[config.mk]
export PLATFORM = asap7
export DESIGN_NAME = mimosa_mood_fsm
export DESIGN_NICKNAME = d
export VERILOG_FILES = /design/src/rtl/mimosa_mood_fsm.sv
export SDC_FILE = /design/constraint.sdc
export NUM_CORES = 1
export LEC_CHECK = 0
export ABC_AREA = 1
export BUFFER_PORTS_ARGS = -buffer_cell BUFx2_ASAP7_75t_R
export CORE_ASPECT_RATIO = 0.8
export CORE_MARGIN = 3
export CORE_UTILIZATION = 56
export CORNER = TC
export DETAILED_ROUTE_END_ITERATION = 12
export MAX_ROUTING_LAYER = M5
export PLACE_DENSITY = 0.85
export SETUP_SLACK_MARGIN = 20.0
export SLEW_MARGIN = 20
export SYNTH_ARGS = -nofsm -noshare
export SYNTH_HDL_FRONTEND = slang
export SYNTH_SLANG_ARGS = --single-unit
[constraint.sdc]
# times in ps, capacitances in fF
create_clock -name clk -period 290 [get_ports clk]
set_input_delay 14.5 -clock clk [delete_from_list [all_inputs] [get_ports clk]]
set_output_delay 14.5 -clock clk [all_outputs]
set_load 0.5 [all_outputs]
[src/rtl/mimosa_mood_fsm.sv]
// Mood core of the moody mimosa: touch edge detect, fold/reopen timing,
// exhaustion after repeated folds and revival from the reanimator.
module mimosa_mood_fsm #(
  parameter int IRRITATE_LIMIT  = 3,
  parameter int EXHAUST_LIMIT   = 4,
  parameter int RECOVERY_CYCLES = 8,
  parameter int COUNTER_WIDTH   = 4
) (
  input  logic                     clk,
  input  logic                     rst,
  input  logic                     stimulus,
  input  logic                     reanimated,
  output logic [1:0]               state,
  output logic                     exhausted,
  output logic [COUNTER_WIDTH-1:0] fold_count
);

  typedef enum logic [1:0] {
    OPEN      = 2'b00,
    REOPENING = 2'b01,
    CLOSED    = 2'b10,
    EXHAUSTED = 2'b11
  } mood_t;

  localparam logic [COUNTER_WIDTH-1:0] IRR_LAST  =
    COUNTER_WIDTH'(IRRITATE_LIMIT - 1);
  localparam logic [COUNTER_WIDTH-1:0] FOLD_LAST =
    COUNTER_WIDTH'(EXHAUST_LIMIT - 1);
  localparam logic [COUNTER_WIDTH-1:0] FOLD_MAX  =
    COUNTER_WIDTH'(EXHAUST_LIMIT);
  localparam logic [COUNTER_WIDTH-1:0] T_LAST    =
    COUNTER_WIDTH'(RECOVERY_CYCLES - 1);
  localparam logic [COUNTER_WIDTH-1:0] ZERO      = '0;
  localparam logic [COUNTER_WIDTH-1:0] ONE       =
    COUNTER_WIDTH'(1);

  mood_t                    cur_q, cur_n;
  logic [COUNTER_WIDTH-1:0] irr_q, irr_n;
  logic [COUNTER_WIDTH-1:0] tmr_q, tmr_n;
  logic [COUNTER_WIDTH-1:0] fold_q, fold_n;
  logic                     stim_prev;
  logic                     touch;
  logic                     do_fold;
  logic                     expired;

  // Edge history keeps tracking through reset so a held level never counts.
  always_ff @(posedge clk) begin
    stim_prev <= stimulus;
  end

  always_ff @(posedge clk) begin
    if (rst) begin
      cur_q  <= OPEN;
      irr_q  <= ZERO;
      tmr_q  <= ZERO;
      fold_q <= ZERO;
    end else begin
      cur_q  <= cur_n;
      irr_q  <= irr_n;
      tmr_q  <= tmr_n;
      fold_q <= fold_n;
    end
  end

  assign touch   = stimulus & ~stim_prev;
  assign expired = (tmr_q == T_LAST);

  always_comb begin
    cur_n   = cur_q;
    irr_n   = irr_q;
    tmr_n   = tmr_q;
    fold_n  = fold_q;
    do_fold = 1'b0;
    unique case (cur_q)
      OPEN: begin
        if (touch) begin
          if (irr_q == IRR_LAST) begin
            do_fold = 1'b1;
          end else begin
            irr_n = irr_q + ONE;
            tmr_n = ZERO;
          end
        end else if (expired) begin
          irr_n  = ZERO;
          fold_n = ZERO;
          tmr_n  = ZERO;
        end else begin
          tmr_n = tmr_q + ONE;
        end
      end
      CLOSED: begin
        if (touch) begin
          tmr_n = ZERO;
        end else if (expired) begin
          cur_n = REOPENING;
          tmr_n = ZERO;
        end else begin
          tmr_n = tmr_q + ONE;
        end
      end
      REOPENING: begin
        if (touch) begin
          do_fold = 1'b1;
        end else if (expired) begin
          cur_n = OPEN;
          tmr_n = ZERO;
        end else begin
          tmr_n = tmr_q + ONE;
        end
      end
      EXHAUSTED: begin
        tmr_n = ZERO;
        if (reanimated) begin
          cur_n  = OPEN;
          irr_n  = ZERO;
          fold_n = ZERO;
        end
      end
      default: cur_n = OPEN;
    endcase
    // Shared fold action for OPEN and REOPENING.
    if (do_fold) begin
      irr_n = ZERO;
      tmr_n = ZERO;
      if (fold_q == FOLD_LAST) begin
        cur_n  = EXHAUSTED;
        fold_n = FOLD_MAX;
      end else begin
        cur_n  = CLOSED;
        fold_n = fold_q + ONE;
      end
    end
  end

  assign state      = cur_q;
  assign exhausted  = (cur_q == EXHAUSTED);
  assign fold_count = fold_q;

endmodule

; Yosys cells after proc, flatten, opt, wreduce, memory -nomap -nowiden
; Cells that the tools add are included.
[totals]
out_inout_bits = 7
rom_bits = 0
n_memories = 0
reg_bits = 15
latchBits = 0
elab_cells = 63
ram_bits = 0
[classes]
mul = 0
eq_ne = 17
magnitude_cmp = 0
add_sub_neg = 3
n_div = 0
n_reduce_logical = 9
bitwise_logic = 2
muxes = 27
shift = 0
[ops]
columns = op, count
row1 = $mux W4, 12
row2 = $ne A3 B3 Y1 const B, 8
row3 = $pmux W4 S2, 2
row4 = $pmux W4 S4, 1
row5 = $add A4 B1 Y4 const B, 3
row6 = $mux W2, 6
row7 = $eq A4 B2 Y1 const B, 2
row8 = $reduce_and A4 Y1, 2
row9 = $pmux W2 S3, 1
row10 = $reduce_and A6 Y1, 1
row11 = $eq A2 B2 Y1 const B, 2
row12 = $eq A4 B3 Y1 const B, 1
row13 = $mux W1, 4
row14 = $ne A2 B2 Y1 const B, 2
row15 = $reduce_bool A4 Y1, 1
row16 = $ne A3 B2 Y1 const B, 1
row17 = $reduce_bool A3 Y1, 1
row18 = $eq A2 B1 Y1 const B, 1
row19 = $logic_not A2 Y1, 1
row20 = $pmux W1 S2, 1
row21 = $reduce_and A2 Y1, 1
row22 = $reduce_bool A2 Y1, 1
row23 = $reduce_or A2 Y1, 1
row24 = $and A1 B1 Y1, 1
row25 = $not A1 Y1, 1

; Depth between registers and ports, before layout
; Gate-level depths: netlist (run 1).
[logic_depth]
word_depth = 6
mapped_depth = 8

; Least setup slack after synthesis (run 1)
; No wires, ideal clock.
[synth_timing]
kind = reg2reg
from = register irr_q[0]
to = register tmr_q[2]
setup_time_ps = 6.8
t_required_ps = 283.2
slack_ps = 42.8
path_stages_with_launch = 7
period_less_slack_ps = 247.2
t_arrival_ps = 240.5
cell_sequence = DFFHQNx1 > INVx1 > NOR2x1 > NAND2x1 > OAI21x1 > NOR2x2 > OA211x2
[synth_via]
elab_chain_cells = 5
[synth_rtl]
columns = item, line_no
row1 = "start, declared", 38  ; logic [COUNTER_WIDTH-1:0] irr_q, irr_n;
row2 = "start signal, assigned", 59  ; irr_q <= irr_n;
row3 = $eq A4 B2 Y1 *, 77  ; if (irr_q == IRR_LAST) begin
row4 = $mux W1, 77
row5 = $mux W1, 76  ; if (touch) begin
row6 = $pmux W1 S2, 74  ; unique case (cur_q)
row7 = $reduce_or A2 Y1 (no line), -
row8 = "end signal, assigned", 60  ; tmr_q <= tmr_n;
row9 = "end, declared", 39  ; logic [COUNTER_WIDTH-1:0] tmr_q, tmr_n;
; Mark *: on every way between the ends. The rest lies on a longest branch, timed or not.
; A chain may end at the register's enable or synchronous reset.

; Worst setup path in the final report (run 1)
[layout_timing]
from = register cur_q[0], in the netlist state[0]
to = register irr_q[0]
[layout_via]
elab_chain_cells = 3
[layout_rtl]
columns = item, line_no
row1 = "start, declared", 37  ; mood_t cur_q, cur_n;
row2 = "start signal, assigned", 58  ; cur_q <= cur_n;
row3 = $eq A2 B2 Y1 (tied with other cells), 74
row4 = $ne A2 B2 Y1 (no line) (tied with other cells), -
row5 = $reduce_and A4 Y1 (no line) / $reduce_or A2 Y1 (equally long branches), -
; Several ways; a longest one is shown, not always the timed one.

==> results of run 1 <==
[what timing repair did]
item,CTS,global route
endpoints found under the setup margin,0,8
resized for setup,0,2
hold buffers,3,1
setup buffers,0,0
endpoints found under the hold margin,7,1
[registers in the layout, summed over array words and instances, names as in the netlist]
register	count
fold_count	4
stim_prev	1
state	2
irr_q	4
tmr_q	4
[power by group]
group | switching [mW] | total (mW) | leakage (nW) | internal (mW)
combinational | 0.0417 | 0.0616 | 12.5 | 0.0198
sequential | 0.00634 | 0.0731 | 3.42 | 0.0667
clock | 0.0229 | 0.0678 | 0.921 | 0.0448
total | 0.0710 | 0.202 | 16.9 | 0.131
[layout by cell type (no fill, tap or decap), types with 2 or more instances in the layout]
master,count
AND2x2,2
AND4x1,2
BUFx3,3
OAI21x1,11
NOR2x1,10
AO21x1,5
INVx1,19
NAND2x1,19
NOR2x2,3
NAND3x1,8
DFFHQNx2,2
OR3x1,5
NAND2x2,4
AOI21x1,13
AND3x1,4
INVx2,2
BUFx2,17
DFFHQNx1,13
XOR2x2,3
[routing by layer]
| layer | track usage (%) | vias up | share of wire [%] | routed length [µm] |
|---|---|---|---|---|
| M1 | - | 456 | - | - |
| M2 | 6.389 | 572 | 44 | 118 |
| M3 | 5.141 | 28 | 46 | 124 |
| M4 | 1.461 | 9 | 7.8 | 21 |
| M5 | 0.5814 | 0 | 1.1 | 3 |
| M6 | - | 0 | 0 | 0 |
| M7 | - | - | 0 | 0 |
[metrics by stage]
| step | util [%] | setup slack, ps | hold slack, ps | std cells |
|---|---|---|---|---|
| global placement | 68.12 | 28.42 | 23.65 | 173 |
| detailed placement | 68.12 | 23.67 | 23.82 | 173 |
| CTS | 71.56 | 22.93 | 1.921 | 180 |
| floorplan | - | 42.77 | 3.894 | 131 |
| global route | 71.96 | 23.47 | 3.872 | 181 |
| finish | 71.96 | 33.92 | 3.720 | 181 |
[worst max-delay path by stage]
stage	slack, ps	end	depth (start not counted)
finish	34	irr_q[0]	7
detailed placement	24	irr_q[0]	7
floorplan	43	tmr_q[2]	6
CTS	23	irr_q[0]	7
global route	23	irr_q[3]	7
global placement	28	irr_q[3]	7
[cell families after synthesis]
group / after synthesis
AO/OA/AOI/OAI: 30
XOR/XNOR: 3
buffers and inverters: 25
flip-flops: 15
AND/OR/NAND/NOR: 58
[layout make-up]
| cell class | instances | area (µm²) | share of cell area (%) |
|---|---|---|---|
| Multi-Input combinational cell | 91 | 10.00 | 54.66 |
| Sequential cell | 15 | 4.403 | 24.06 |
| Timing Repair Buffer | 17 | 1.283 | 7.012 |
| Inverter | 22 | 1.021 | 5.578 |
| Tap cell | 32 | 0.9331 | 5.100 |
| Clock buffer | 4 | 0.6561 | 3.586 |
[tightest hold or removal path: cells and delay by family]
family                 cells  cell delay (ps)
AOI/OAI and AO/OA          1               12
buffers and inverters      2               41
==> flow_metrics.tcl, run 1 <==
set metrics [dict create \
    cts_max_level 1 \
    num_vias 1065 \
    n_fill_cell 137 \
    clk_pin_slew_ps 32 \
    power_density_nw_per_um2 11060 \
    worstSetupPathType "register to register" \
    drc 0 \
    synth_top_cell_by_area "DFFHQNx1" \
    period_share_pct 88.30 \
    synth_comb_area_leader "simple AND/OR/NAND/NOR gates" \
    cp.required_ps 323 \
    netlist-cell-type-count 21 \
    clock_skew_ps 4.016 \
    clock_sinks 15 \
    cp_top_family "flip-flops" \
    crit_chain "NAND2x2 > INVx3 > NAND2x2 > OAI21x1 > NOR2x2 > INVx2 > AOI21x1" \
    fp.coreArea_um2 25.43 \
    nets 154 \
    grt_pass1_wl_um 463 \
    synth_cells 131 \
    dieArea_um2 128.2 \
    clock_latency_ps 46 \
    drt_iter0_markers 11 \
    fmax_mhz 3905 \
    regToRegSetupSlack_ps 34 \
    synth_xor_area_share_pct 3.053 \
    hpwl_um 224 \
    period_minus_slack_ps 256.1 \
    num_rows 16 \
    slew_headroom_pct 73.56 \
    ys.flop_type "DFFHQNx1" \
    fp.dieW_um 11.93 \
    clockRootBuffer "BUFx2" \
    synth_area_um2 15.76 \
    synth_area_leaders "DFFHQNx1, NAND2x1, AOI21x1" \
    grt_overflow 0 \
    cts_tree "done" \
    yosysWarnings 1 \
    worstMarginPinSlew_ps 84.60 \
    cts_inserted_buffers 3 \
    crit_top_cell "NAND2x2" \
    drive_gt1_share_pct 26.17 \
    avgRoutedWirePerCell_um 1.481 \
    hp-class "input port to register" \
    crit_path_start "state[0]" \
    drv_slew 0 \
    io_pins 11 \
    grtUsageTotal_pct 3.638 \
    holdPathStages 3 \
    endpoint_kind "register" \
    syn-num-nets 135 \
    cp.buffers_inverters 2 \
    synth.top_cells.by_count "INVx1, NAND2x1, DFFHQNx1" \
    syn2layout_area_growth_pct 16.10 \
    gp_routability_congestion 0.4992 \
    hold_end "fold_count[1]" \
    vias_per_cell 5.884 \
    syn_area_per_cell_um2 0.1203 \
    ys_seq_area_share_pct 27.75 \
    ir_worst_vdd_v 0.008273 \
    io_buffer_count 10 \
    setup_viol_count_final 0 \
    cpPeakStageDelay_ps 87 \
    grt_max_degree 11 \
    ys_ff_latch 15 \
    async_reset_ff_share_pct 0 \
    hp-start "rst" \
    hold_viol_final 0 \
    drtPass1Iterations 2 \
    startpoint_type "register" \
    routed_wl_um 268 \
    slowest_stage "DFFHQNx2" \
    antenna_cells 0 \
    tns_ps 0 \
    drv_cap 0 \
    first_global_vias 1018 \
    detail-route-antenna-nets 0 \
    rsz0062_at_grt "no" \
    final_cell_area_um2 18.30 \
    synth_compound_area_share_pct 21.28 \
    fin_total_pwr_mw 0.2024 \
    ff2ff_path_depth 7 \
    worst-path-max-fanout 7 \
    cts_buffer_depth 2 \
    r2r-end "irr_q[0]" \
    die_h_um 10.75 \
    cp.arrival_ps 289 \
    place_area_um2 17.32 \
    r2r_start "state[0]" \
    yosys.area_share.simple_pct 39.13 \
    p_leak_nw 16.88 \
    initial_core_util_pct 61.98 \
    status "finished clean" \
    synth-adder-area-share_pct 0 \
    synth_top_area_share_pct 27.75 \
]
Power figures use the tool's default switching activity.
==> run 2: changes to the inputs <==
Settings changed: CTS_CLUSTER_DIAMETER from default to 20, PLACE_DENSITY 0.85 to 0.77.
==> run 2 against run 1 <==
Via count is 4.5% higher. Combinational power is 11% higher. Flip-flop and latch count unchanged. Routed wire length rose by 7.1%. Critical path depth unchanged. Sequential power decreased by 2%. Die area is the same. Non-clock buffer count increased by 5. Worst hold slack worse by 0.67 ps. Count of clock-buffer cells in the layout did not move. Critical path type unchanged. Largest cell class unchanged.
==> flow_metrics.tcl, run 2 (synthesis gave the netlist of run 1 again) <==
set metrics [dict create \
    dieArea_um2 128.2 \
    r2r_start "state[1]" \
    syn2layout_area_growth_pct 18.96 \
    period_minus_slack_ps 262.0 \
    pwr-share-clk_pct 32.7 \
    slowest_stage "DFFHQNx2" \
    power_density_nw_per_um2 11110 \
    worst_slack_ps 28.02 \
    fp.coreArea_um2 25.43 \
    wl_m3_um 131 \
    avgRoutedWirePerCell_um 1.543 \
    num_rows 16 \
    final_cell_mix "INVx1, NAND2x1, BUFx2" \
    status "finished clean" \
    place_area_um2 17.50 \
    cts_inserted_buffers 3 \
    antenna_cells 0 \
    first_global_vias 1035 \
    clock_sinks 15 \
    num_vias 1113 \
    netSwitchingFraction_pct 35.35 \
    gp_routability_congestion 0.5029 \
    worstSetupPathType "register to register" \
    p_switching_mw 0.07366 \
    final_cell_area_um2 18.75 \
    detail-route-antenna-nets 0 \
    tns_ps 0 \
    worst-path-max-fanout 6 \
    hpwl_um 233.7 \
    vias_per_cell 5.984 \
    grt_pass1_wl_um 466 \
    grt_overflow 0 \
    cts_max_level 1 \
    cts_tree "done" \
    slew_headroom_pct 72.03 \
    dp_cells 175 \
    p_leak_nw 17.91 \
    cp.arrival_ps 295 \
    rsz0062_at_grt "no" \
    nets 159 \
    ir_worst_vdd_v 0.009109 \
    crit_top_cell "NAND2x2" \
    clockRootBuffer "BUFx2" \
    drv_slew 0 \
    p_int_mw 0.1347 \
    hp-start "stimulus" \
    power_frac_seq_pct 34.5 \
    clock_latency_ps 46 \
    drt-m2-wl_um 122 \
    hp-class "input port to register" \
    io_buffer_count 10 \
    grtUsageTotal_pct 3.645 \
    regArea_um2 4.403 \
    cts_buffer_depth 2 \
    clock_skew_ps 3.944 \
    stdcell_count 186 \
    setup_viol_count_final 0 \
    drive_gt1_share_pct 28.57 \
    clk_pin_slew_ps 33 \
    crit_chain "NAND2x2 > INVx3 > NAND2x2 > OAI21x1 > NOR2x2 > INVx2 > AOI21x1" \
    drt_iter0_markers 18 \
    fp.dieW_um 11.93 \
    io_pins 11 \
    startpoint_type "register" \
    pre_cts_ws_ps 19.62 \
    cpPeakStageDelay_ps 85 \
    period_share_pct 90.34 \
    m4_length_um 26 \
    drv_cap 0 \
    hold_viol_final 0 \
    hold_ws_ps 3.052 \
    cp.required_ps 323 \
    combinationalPowerShare_pct 32.7 \
    n_fill_cell 115 \
    endpoint_kind "register" \
    multiInputGateArea_um2 10.00 \
    initial_core_util_pct 61.98 \
    die_h_um 10.75 \
    drc 0 \
    grt_max_degree 11 \
    drtPass1Iterations 3 \
    worstMarginPinSlew_ps 89.51 \
    routed_wl_um 287 \
    fmax_mhz 3817 \
    crit_path_start "state[1]" \
]
-- run 2: per-layer routing --
metal	share of wire, %	track usage [%]	vias up
M1	-	-	466
M2	43	6.636	585
M3	46	5.044	54
M4	9.1	1.461	8
M5	2.4	0.4522	0
M6	0	-	0
M7	0	-	-
-- run 2: critical path: cells and delay by family, from the launching register on --
kind | cells | cell delay (ps)
flip-flops | 1 | 85
AND/OR/NAND/NOR | 3 | 75
AO/OA/AOI/OAI | 2 | 48
buffers and inverters | 2 | 38
-- run 2: path summary, 6_finish.rpt --
check | endpoint | slack (ps) | cells past startpoint
setup / recovery | irr_q[3] | 28 | 7
hold / removal | stim_prev | 3 | 3
setup reg to reg | irr_q[3] | 28 | 7
hold reg to reg | tmr_q[0] | 65 | 1
-- run 2: area by class of cell --
| cell class | count | share of cell area (%) |
|---|---|---|
| clock buffer | 4 | 3.499 |
| inverter | 22 | 5.443 |
| multi-input combinational | 91 | 53.34 |
| sequential | 15 | 23.48 |
| tap | 32 | 4.977 |
| timing repair buffer | 22 | 9.253 |
-- run 2: per-stage QoR --
| stage | utilization [%] | power [mW] |
|---|---|---|
| 2_1_floorplan | - | 0.1320 |
| 3_3_place_gp | 68.81 | 0.1370 |
| 3_5_place_dp | 68.81 | 0.1379 |
| 4_1_cts | 72.36 | 0.2047 |
| 5_1_grt | 73.74 | 0.2133 |
| 6_report | 73.74 | 0.2084 |
-- run 2: timing repair --
action | in CTS | in global routing
gates resized for setup | 2 | 0
hold buffers | 3 | 0
setup endpoints to repair | 5 | 3
setup buffers | 0 | 4
pin swaps | 0 | 1
hold endpoints to repair | 7 | 0
-- run 2: power by group through the flow --
stage | Combinational, mW | Clock (mW) | Sequential [mW]
finish | 0.0682 | 0.0682 | 0.0720
floorplan | 0.0603 | 0 | 0.0717
detailed placement | 0.0629 | 0 | 0.0750
global placement | 0.0622 | 0 | 0.0747
global route | 0.0714 | 0.0697 | 0.0722
CTS | 0.0636 | 0.0685 | 0.0726
==> run 3: changes to the inputs <==
==> constraint.sdc (replaced) <==
# times in ps, capacitances in fF
create_clock -name clk -period 290 [get_ports clk]
set_input_delay 58 -clock clk [delete_from_list [all_inputs] [get_ports clk]]
set_output_delay 58 -clock clk [all_outputs]
set_load 0.5 [all_outputs]
==> run 3 against run 2 <==
Count of clock-buffer cells in the layout did not move. Critical path type unchanged. First-iteration DRC count grew 28%. Largest power group unchanged. Sequential share of layout area up 0.17 points. Worst hold slack improved by 9.7 ps. Utilization down 0.52 points. Power decreased by 0.29%. Design area decreased by 0.70%. Cell count fell by 1.1%. Sequential power is essentially flat. Combinational power down 0.6%. Global-route usage down 0.065 points. Die area unchanged.
==> flow_metrics.tcl, run 3 (synthesis gave the netlist of run 1 again) <==
set metrics [dict create \
    grt_overflow 0 \
    startpoint_type "register" \
    drtPass1Iterations 2 \
    clk_pin_slew_ps 32 \
    io_buffer_count 10 \
    worst_slack_ps 25.94 \
    cts_inserted_buffers 3 \
    fp.coreArea_um2 25.43 \
    gp_routability_congestion 0.4764 \
    place_area_um2 17.50 \
    die_h_um 10.75 \
    dp_cells 175 \
    fin_total_pwr_mw 0.2078 \
    setup_viol_count_final 0 \
    worst-path-max-fanout 6 \
    hold_ws_ps 12.75 \
    cp.buffers_inverters 2 \
    stdcell_count 184 \
    cp.arrival_ps 297 \
    drc 0 \
    hpwl_um 225.4 \
    grt_max_degree 11 \
    vias_per_cell 5.957 \
    crit_top_cell "NAND2x2" \
    r2r-end "irr_q[3]" \
    holdPathStages 1 \
    num_rows 16 \
    drv_cap 0 \
    worstMarginPinSlew_ps 91.50 \
    hold_viol_final 0 \
    r2r_start "state[1]" \
    final_cell_mix "INVx1, NAND2x1, AOI21x1, BUFx2, DFFHQNx1" \
    final_cell_area_um2 18.62 \
    routed_wl_um 281 \
    power_density_nw_per_um2 11160 \
    pre_cts_ws_ps 19.42 \
    setup.worst_path.end "irr_q[3]" \
    ir_worst_vdd_v 0.007835 \
    drive_gt1_share_pct 27.63 \
    period_minus_slack_ps 264.1 \
    top_layer "M5" \
    cts_buffer_depth 2 \
    status "finished clean" \
    ff2ff_path_depth 7 \
    clock_sinks 15 \
    rsz0062_at_grt "no" \
    drv_slew 0 \
    fp.dieW_um 11.93 \
    crit_chain "NAND2x2 > INVx3 > NAND2x2 > OAI21x1 > NOR2x2 > INVx2 > AOI21x1" \
    clock_skew_ps 4.198 \
    syn2layout_area_growth_pct 18.13 \
    nets 157 \
    io_pins 11 \
    wl_m3_um 135 \
    cts_hold_buffers 0 \
    clockRootBuffer "BUFx2" \
    m4_length_um 27 \
    fmax_mhz 3787 \
    period_share_pct 91.05 \
    detail-route-antenna-nets 0 \
    path_depth 7 \
    cp_top_family "flip-flops" \
    num_vias 1096 \
    cts_max_level 1 \
    slowest_stage "DFFHQNx2" \
    dieArea_um2 128.2 \
    cp.required_ps 323 \
    clock_latency_ps 46 \
    avgRoutedWirePerCell_um 1.527 \
    initial_core_util_pct 61.98 \
    endpoint_kind "register" \
    drt-m2-wl_um 116 \
    antenna_cells 0 \
    utilization_pct 73.22 \
    drt_iter0_markers 23 \
    regToRegSetupSlack_ps 26 \
    hp-class "input port to register" \
    cpPeakStageDelay_ps 85 \
    worstSetupPathType "register to register" \
    grt_pass1_wl_um 450 \
    p_leak_nw 17.90 \
    slew_headroom_pct 71.41 \
    grtUsageTotal_pct 3.580 \
    crit_path_start "state[1]" \
    first_global_vias 998 \
    tns_ps 0 \
    cts_tree "done" \
]
## run 3: what timing repair did
action,in CTS,in global routing
pin swaps,0,1
hold endpoints to repair,0,0
gates cloned,0,0
setup buffers,0,5
endpoints found under the setup margin,6,4
resized for setup,2,0
## run 3: worst min-delay path by stage
| stage | end | from | slack, ps |
|---|---|---|---|
| after floorplan | stim_prev | stimulus | 47 |
| after global placement | tmr_q[0] | tmr_q[0] | 65 |
| after detailed placement | tmr_q[1] | tmr_q[1] | 66 |
| after CTS | stim_prev | stimulus | 12 |
| after global routing | stim_prev | stimulus | 10 |
| final | stim_prev | stimulus | 13 |
## run 3: power by group
part	total (mW)	internal [mW]	switching, mW
clock	0.0680	0.0448	0.0231
combinational	0.0678	0.0230	0.0448
sequential	0.0720	0.0667	0.00529
## run 3: cell type report
cell class / count / area [µm²]
Sequential cell: 15 / 4.403
Multi-Input combinational cell: 91 / 10.00
Fill cell: 125 / 6.809
Inverter: 22 / 1.021
Timing Repair Buffer: 20 / 1.604
Tap cell: 32 / 0.9331
Clock buffer: 4 / 0.6561
## run 3: per-layer routing
metal  up-vias  global-route usage [%]
M1         462                       -
M2         577                   6.004
M3          46                   5.359
M4          11                   1.461
M5           0                  0.4845
M6           0                       -
M7           -                       -
